`src/rtl/fp32_pkg.sv`:
```
// fp32_pkg
// Shared FP32 field constants and the accumulator controller state type.
// Imported by fp32_classify and fadd_accum_ctrl.
//   FP32_ZERO              : positive zero bit pattern
//   FP32_EXP_MSB/LSB       : exponent field bit positions
//   FP32_EXP_MAX           : all-ones exponent (Inf/NaN)
//   facc_state_t           : EMPTY / ACC / DONE
//   fp32_exp()             : extracts the biased exponent field
package fp32_pkg;

    localparam logic [31:0] FP32_ZERO    = 32'h0000_0000;
    localparam int          FP32_EXP_MSB = 30;
    localparam int          FP32_EXP_LSB = 23;
    localparam logic [7:0]  FP32_EXP_MAX = 8'hFF;

    typedef enum logic [1:0] {
        EMPTY = 2'd0,
        ACC   = 2'd1,
        DONE  = 2'd2
    } facc_state_t;

    function automatic logic [7:0] fp32_exp(input logic [31:0] word);
        return word[FP32_EXP_MSB:FP32_EXP_LSB];
    endfunction

endpackage

```
`src/rtl/fp32_classify.sv`:
```
// fp32_classify
// Combinational classification of one FP32 word, shared by every stage that
// feeds the single-precision adder.
// Ports:
//   word_i          in  32 : FP32 word to classify
//   is_zero_o       out 1  : +0 or -0 (magnitude bits all zero)
//   is_inf_or_nan_o out 1  : exponent field all ones
module fp32_classify
    import fp32_pkg::*;
(
    input  logic [31:0] word_i,
    output logic        is_zero_o,
    output logic        is_inf_or_nan_o
);

    // Sign does not participate in either test.
    logic unused_sign;
    assign unused_sign = word_i[31];

    assign is_zero_o       = (word_i[30:0] == 31'd0);
    assign is_inf_or_nan_o = (fp32_exp(word_i) == FP32_EXP_MAX);

endmodule

```
`src/rtl/fadd_accum_ctrl.sv`:
```
// fadd_accum_ctrl
// Sequential FP32 stream accumulator wrapped around an external combinational
// FP32 adder. The running sum is presented on add_a, the incoming sample on
// add_b, and add_y is registered back as the new sum. Zero samples bypass the
// adder because the adder always inserts the implicit leading one. One total
// per frame is emitted on a valid/ready output.
// Optional feature macro: FADD_ACCUM_OVF_FLAG_EN adds out_ovf, a per-frame
// sticky flag set when an adder-path update writes an all-ones exponent.
// Ports:
//   clk, rst                        : clock, synchronous active-high reset
//   in_valid/in_ready/in_data/in_last : sample stream (in_last closes early)
//   add_a/add_b/add_y               : to/from the combinational adder
//   out_valid/out_ready             : frame-sum handshake
//   out_data/out_count              : frame sum and number of samples
//   out_ovf (macro only)            : overflow seen during the frame
module fadd_accum_ctrl
    import fp32_pkg::*;
#(
    parameter int N_SAMPLES = 8,
    parameter int CNT_W     = $clog2(N_SAMPLES + 1)
) (
    input  logic             clk,
    input  logic             rst,
    input  logic             in_valid,
    output logic             in_ready,
    input  logic [31:0]      in_data,
    input  logic             in_last,
    output logic [31:0]      add_a,
    output logic [31:0]      add_b,
    input  logic [31:0]      add_y,
    output logic             out_valid,
    input  logic             out_ready,
    output logic [31:0]      out_data,
    output logic [CNT_W-1:0] out_count
`ifdef FADD_ACCUM_OVF_FLAG_EN
    ,
    output logic             out_ovf
`endif
);

    facc_state_t      state_q, state_d;
    logic [31:0]      acc_q, acc_d;
    logic [CNT_W-1:0] cnt_q, cnt_d;
    logic             out_valid_q, out_valid_d;
    logic             in_ready_q, in_ready_d;
`ifdef FADD_ACCUM_OVF_FLAG_EN
    logic             ovf_q, ovf_d;
`endif

    // Classify the incoming sample (index 0) and the adder result (index 1).
    logic [31:0] cls_word [2];
    logic [1:0]  zero_vec;
    logic [1:0]  special_vec;

    assign cls_word[0] = in_data;
    assign cls_word[1] = add_y;

    generate
        for (genvar gi = 0; gi < 2; gi++) begin : g_cls
            fp32_classify u_cls (
                .word_i          (cls_word[gi]),
                .is_zero_o       (zero_vec[gi]),
                .is_inf_or_nan_o (special_vec[gi])
            );
        end
    endgenerate

    // Only the sample's zero flag and the result's special flag matter here.
    logic unused_cls;
    assign unused_cls = ^{zero_vec[1], special_vec};

    logic             sample_zero;
    logic             accept;
    logic             frame_close;
    logic [CNT_W-1:0] cnt_inc;

    assign sample_zero = zero_vec[0];
    assign accept      = in_valid && in_ready_q;
    assign cnt_inc     = cnt_q + CNT_W'(1);
    assign frame_close = in_last || (cnt_inc == CNT_W'(N_SAMPLES));

    always_comb begin
        state_d = state_q;
        acc_d   = acc_q;
        cnt_d   = cnt_q;
`ifdef FADD_ACCUM_OVF_FLAG_EN
        ovf_d   = ovf_q;
`endif
        case (state_q)
            EMPTY: begin
                if (accept) begin
                    cnt_d = cnt_inc;
                    // First non-zero sample loads directly; the adder would
                    // treat the empty (zero) accumulator as 1.0 x 2^-127.
                    if (!sample_zero) begin
                        acc_d   = in_data;
                        state_d = ACC;
                    end
                    if (frame_close) begin
                        state_d = DONE;
                    end
                end
            end
            ACC: begin
                if (accept) begin
                    cnt_d = cnt_inc;
                    if (!sample_zero) begin
                        acc_d = add_y;
`ifdef FADD_ACCUM_OVF_FLAG_EN
                        if (special_vec[1]) begin
                            ovf_d = 1'b1;
                        end
`endif
                    end
                    if (frame_close) begin
                        state_d = DONE;
                    end
                end
            end
            DONE: begin
                if (out_ready) begin
                    acc_d   = FP32_ZERO;
                    cnt_d   = '0;
                    state_d = EMPTY;
`ifdef FADD_ACCUM_OVF_FLAG_EN
                    ovf_d   = 1'b0;
`endif
                end
            end
            default: begin
                state_d = EMPTY;
            end
        endcase
        // Handshake outputs are registered copies of the next state.
        out_valid_d = (state_d == DONE);
        in_ready_d  = (state_d != DONE);
    end

    always_ff @(posedge clk) begin
        if (rst) begin
            state_q     <= EMPTY;
            acc_q       <= FP32_ZERO;
            cnt_q       <= '0;
            out_valid_q <= 1'b0;
            in_ready_q  <= 1'b1;
`ifdef FADD_ACCUM_OVF_FLAG_EN
            ovf_q       <= 1'b0;
`endif
        end else begin
            state_q     <= state_d;
            acc_q       <= acc_d;
            cnt_q       <= cnt_d;
            out_valid_q <= out_valid_d;
            in_ready_q  <= in_ready_d;
`ifdef FADD_ACCUM_OVF_FLAG_EN
            ovf_q       <= ovf_d;
`endif
        end
    end

    assign in_ready  = in_ready_q;
    assign add_a     = acc_q;
    assign add_b     = in_data;
    assign out_valid = out_valid_q;
    assign out_data  = acc_q;
    assign out_count = cnt_q;
`ifdef FADD_ACCUM_OVF_FLAG_EN
    assign out_ovf   = ovf_q;
`endif

endmodule

```
`config.mk`:
```
export PLATFORM = ihp-sg13g2
export DESIGN_NAME = fadd_accum_ctrl
export DESIGN_NICKNAME = d
export VERILOG_FILES = /design/src/rtl/fp32_pkg.sv /design/src/rtl/fp32_classify.sv /design/src/rtl/fadd_accum_ctrl.sv
export SDC_FILE = /design/constraint.sdc
export NUM_CORES = 1
export LEC_CHECK = 0
export BUFFER_PORTS_ARGS = -buffer_cell sg13g2_buf_4
export CAP_MARGIN = 20
export CORE_UTILIZATION = 50
export DETAILED_ROUTE_END_ITERATION = 10
export PLACE_DENSITY_LB_ADDON = 0.3
export SYNTH_ARGS = -nofsm -noshare
export SYNTH_HDL_FRONTEND = slang
export SYNTH_HIERARCHICAL = 1
export SYNTH_SLANG_ARGS = --single-unit
```
`constraint.sdc`:
```
create_clock -name clk -period 2.2 [get_ports clk]
set_input_delay 0.44 -clock clk [delete_from_list [all_inputs] [get_ports clk]]
set_output_delay 0.44 -clock clk [all_outputs]
set_load 0.01 [all_outputs]
```
* Word level (Yosys, flattened, before mapping)
Cells that the tools add are included.
** Storage, ports and cells
- Memories kept :: 0
- Bits in writable memories :: 0
- Bits in registers :: 40
- Input port bits :: 69
- ROM bits :: 0
- Logic and storage cells :: 42
- Bits in latches :: 0
** Operators by class
- Add/subtract/negate cells :: 1
- Div/mod/pow operators :: 0
- Muxes and demuxes :: 16
- Eq/ne operators :: 11
- Shift operators :: 0
- Bitwise gates (word level) :: 0
- Multipliers :: 0
- Reduce and logical (&&, ||, !) cells :: 9
- Order comparisons :: 0
** Operators with widths (count)
- $mux 32 :: 5
- $pmux 32 s3 :: 1
- $logic_not 31->1 :: 1
- $mux 2 :: 6
- $ne 2x2->1 const B :: 6
- $mux 4 :: 2
- $pmux 4 s2 :: 1
- $pmux 2 s3 :: 1
- $reduce_and 6->1 :: 1
- $add 4x1->4 const B :: 1
- $eq 2x2->1 const B :: 2
- $eq 4x4->1 const B :: 1
- $reduce_and 3->1 :: 1
- $reduce_bool 3->1 :: 1
- $eq 2x1->1 const B :: 1
- $logic_not 2->1 :: 1
- $ne 2x1->1 const B :: 1
- $reduce_bool 2->1 :: 1
- $reduce_or 2->1 :: 1
- $logic_and 1x1->1 :: 1
- $logic_or 1x1->1 :: 1

* Longest topological paths before layout
- Depth after elaboration :: 7
- Gate-level depth with buffers :: 9
- Mapped depth without buffers :: 7

* Hierarchy
The synthesis kept the hierarchy.
** By module, submodules not included
- fadd_accum_ctrl :: area each 4589.2 sq um, cells an instance 289, instances 1
- fp32_classify :: area each 208.7 sq um, cells an instance 14, instances 1

* Least setup slack after synthesis
No wires, ideal clock.
- Kind :: input -> register
- Start :: in in_data[12]
- End :: reg acc_q[6] (netlist: add_a[6])
- Setup time :: 0.123 ns
- Data arrival time :: 1.241 ns
- Stages :: 9
- Data required time :: 2.077 ns
- Buffers on the path :: 2
- Slack :: 0.836 ns
- Cell sequence :: nor4_2 -> nand4_1 -> nor2_1 -> or2_1 -> o21ai_1 -> buf_8 -> buf_16 -> o21ai_1 -> a21oi_1
** Between the ends
- Word-level cells in the longest chain between the ends :: 3
- Elaborated cells on any way between the ends :: 4
- Those cells by class :: 2 x eq/ne; 2 x reduce/logical
** Ends and longest elaborated chain
- start: declaration :: line fadd_accum_ctrl.sv:26 : input logic [31:0] in_data,
- $logic_not 31->1 * :: line fp32_classify.sv:20 : assign is_zero_o = (word_i[30:0] == 31'd0);
- net sample_zero :: line fadd_accum_ctrl.sv:72 : logic sample_zero;
- $ne 2x2->1 (no line)
- $reduce_and 6->1 (no line) *
- end signal: assignment :: line fadd_accum_ctrl.sv:142 : acc_q <= FP32_ZERO;
- end signal: assignment :: line fadd_accum_ctrl.sv:151 : acc_q <= acc_d;
- end: declaration :: line fadd_accum_ctrl.sv:42 : logic [31:0] acc_q, acc_d;
Mark *: on every way through the listed nets, which the timed path passes. The rest lies on a longest branch.
A chain may end at the register's enable or synchronous reset.

* Final worst setup path
- Start :: in in_data[6]
- End :: reg acc_q[12] (netlist: add_a[12])
Same word-level chain as after synthesis.

==> run summary <==
=======================================================================================
# diodes .................................................................            0
CP Buf/Inv Count .........................................................            3
Result of the run ........................................................ finished, final reports clean
Critical path peak fanout ................................................            7
Detail-routed net length per standard cell ...............................      28.8 um
Height of the chip .......................................................       133 um
Worst setup slack after layout ...........................................     0.635 ns
Number of setup buffers added after CTS ..................................            0
Antenna violations before repair .........................................            0
Final hold violation count ...............................................            0
Number of levels in the clock H-tree .....................................            3
Post-placement worst setup slack .........................................     0.435 ns
Area added between synthesis and finish ..................................        47.4%
Post-layout nets .........................................................          534
Max-slew violations ......................................................            0
Tap Count ................................................................            0
Required time at the worst-slack endpoint ................................      2.30 ns
Sum of Metal3 wire segment lengths after detailed routing ................      5950 um
Critical Path, Cell by Cell .............................................. buf_4 -> nor4_2 -> nand4_1 -> nor2_1 -> or2_1 -> o21ai_1 -> buf_1 -> buf_1 -> o21ai_1 -> a21oi_1
Cell family with most CP delay ........................................... simple AND/OR/NAND/NOR gates
Total negative slack for setup checks ....................................         0 ns
Row count ................................................................           25
Filler cells .............................................................          398
Class of the most critical hold timing path ..............................   reg -> reg
Utilization after layout .................................................        0.768
Setup repair after global routing missed its margin ......................        false
Average vias per placed instance .........................................         5.51
DRT Pass-1 Iters .........................................................            4
Highest cell delay on the worst timing path ..............................      0.17 ns
Top-level port count .....................................................          171
Worst reg2reg endpoint ...................................................     add_a[7]
Max-cap violations .......................................................            0
CTS Buffer Depth .........................................................            2
Setup CP Type ............................................................    in -> reg
IR drop worst, VDD .......................................................      2360 uV
Max-Slew Margin vs Limit .................................................        0.912
Detailed-placement wirelength estimate ...................................     11600 um
ANT nets after route .....................................................            0
Setup slack, reg-to-reg ..................................................      0.74 ns
Number of max-fanout violations in the final report ......................            0
Metal2 WL ................................................................      7060 um
First-pass GRT wire length ...............................................     19800 um
Clock tree from TritonCTS ................................................         done
Multi-input combinational cell area ......................................  0.00199 mm2
Final cycle utilization of the critical path .............................        0.711
Fraction of layout instances using a drive strength above 1 ..............        0.401
Startpoint Class ......................................................... primary input
Leak .....................................................................       197 nW
Root buffer selected by CTS .............................................. sg13g2_buf_4
Mapped Cells .............................................................          300
Startpoint of the worst-slack reg-to-reg timing path .....................    out_valid
Critical-path cell with the highest stage delay .......................... sg13g2_nor4_2
IO buf count .............................................................          170
Warning count from the yosys run .........................................            4
Die Area .................................................................   0.0176 mm2
Endpoint of the worst hold-timing path ................................... out_count[3]
Aggregate global routing overflow ........................................            0
Worst clock skew on the final layout .....................................   0.00392 ns
Arrival time reported for the critical path endpoint .....................      1.67 ns
DRC Markers ..............................................................            0
Number of gates given a new drive strength after cts .....................            0
Gp weighted congestion ...................................................        0.586
Later-pin clock latency in the skew report ...............................      0.23 ns
Via Count ................................................................         2557
Clk slew on worst S/H paths ..............................................      0.04 ns
Register area ............................................................  0.00191 mm2
Initial Util .............................................................        0.521
Min-Delay Startpoint ..................................................... out_count[3]
Worst hold path stage count ..............................................            2
Routed Wire Length .......................................................     13400 um
R2r worst-path depth .....................................................            7
Worst Tran Pin Value .....................................................     0.220 ns
Core footprint ...........................................................  0.00916 mm2
Fmax achieved ............................................................      639 MHz
Power per unit of standard cell area .....................................   269 mW/mm2
Avg Inst Size Synth ......................................................     15.9 um2
Overall global routing resource usage ....................................        0.104
Setup violation total in the final timing report .........................            0
Overall die width ........................................................       133 um
Kind of end point of the critical path ...................................     register
Maximum number of pins on one net before global-route repair .............            9
Number of violations reported at the end of detailed-routing iteration 0 .          116
# hold bufs at CTS .......................................................            0
Final critical-path required period ......................................      1.56 ns
Vias in the first global route ...........................................         2653
Clock tree sinks .........................................................           39
Metal4 WL post-DR ........................................................       352 um
Cell area after synthesis ................................................  0.00477 mm2
CTS buffer count .........................................................            9
=======================================================================================
## worst max path at each step
stage	cells after the start	from	endpoint	slack [ns]
2_1_floorplan	9	in_data[12]	add_a[6]	0.84
3_3_place_gp	10	in_data[6]	add_a[5]	0.45
3_5_place_dp	10	in_data[6]	add_a[5]	0.43
4_1_cts	10	in_data[6]	add_a[12]	0.67
5_1_grt	10	in_data[6]	add_a[2]	0.53
6_report	10	in_data[6]	add_a[12]	0.64
## final cells by class
type / instances / area share
multi-input combinational: 172 / 0.284
timing repair buffer: 201 / 0.383
sequential: 39 / 0.272
clock buffer: 9 / 0.0186
inverter: 3 / 0.00232
clock inverter: 1 / 0.000774
tie: 39 / 0.0402
## layout by cell type, fill, tap and decap left out
cell	count
sg13g2_a21oi_1	37
sg13g2_a22oi_1	33
sg13g2_and2_1	1
sg13g2_buf_1	31
sg13g2_buf_4	179
sg13g2_dfrbpq_1	39
sg13g2_inv_1	4
sg13g2_mux2_1	32
sg13g2_nand2_1	1
sg13g2_nand3_1	1
sg13g2_nand3b_1	3
sg13g2_nand4_1	3
sg13g2_nor2_1	9
sg13g2_nor2_2	1
sg13g2_nor2b_1	2
sg13g2_nor3_1	1
sg13g2_nor4_1	2
sg13g2_nor4_2	6
sg13g2_o21ai_1	37
sg13g2_or2_1	2
sg13g2_or3_1	1
sg13g2_tiehi	39
## per-stage QoR
stage / instance area, um2 / hold WS, ns / cells / power (mW)
2_1_floorplan: 5050 / 0.320 / 338 / 1.34
3_3_place_gp: 6900 / 0.317 / 454 / 1.57
3_5_place_dp: 6900 / 0.334 / 454 / 1.59
4_1_cts: 7030 / 0.346 / 464 / 1.90
5_1_grt: 7030 / 0.354 / 464 / 1.97
6_report: 7030 / 0.342 / 464 / 1.89
## worst register-to-register path, stage by stage, from the launching register on
cell and delay [ns]:
sg13g2_dfrbpq_1 0.23, sg13g2_buf_1 0.20, sg13g2_nand3b_1 0.21, sg13g2_o21ai_1 0.14, sg13g2_buf_1 0.18, sg13g2_buf_1 0.17
sg13g2_o21ai_1 0.09, sg13g2_a21oi_1 0.10
## report_power, final
part           switching (mW)  internal [mW]
Clock                   0.166          0.151
Sequential             0.0427           1.04
Combinational           0.218          0.275
## metal layers
layer / track usage / share of wire / vias up
Metal5: 0 / 0.00022 / -
Metal4: 0.00589 / 0.026 / 2
Metal3: 0.159 / 0.44 / 57
Metal2: 0.263 / 0.53 / 1155
Metal1: - / - / 1343
## sequential cells by signal (all words and copies together), names as in the netlist
register and flops:
add_a 32, out_valid 1, state_q 1, out_count 4
in_ready 1
Note: power is estimated with default switching activity, not from simulation.
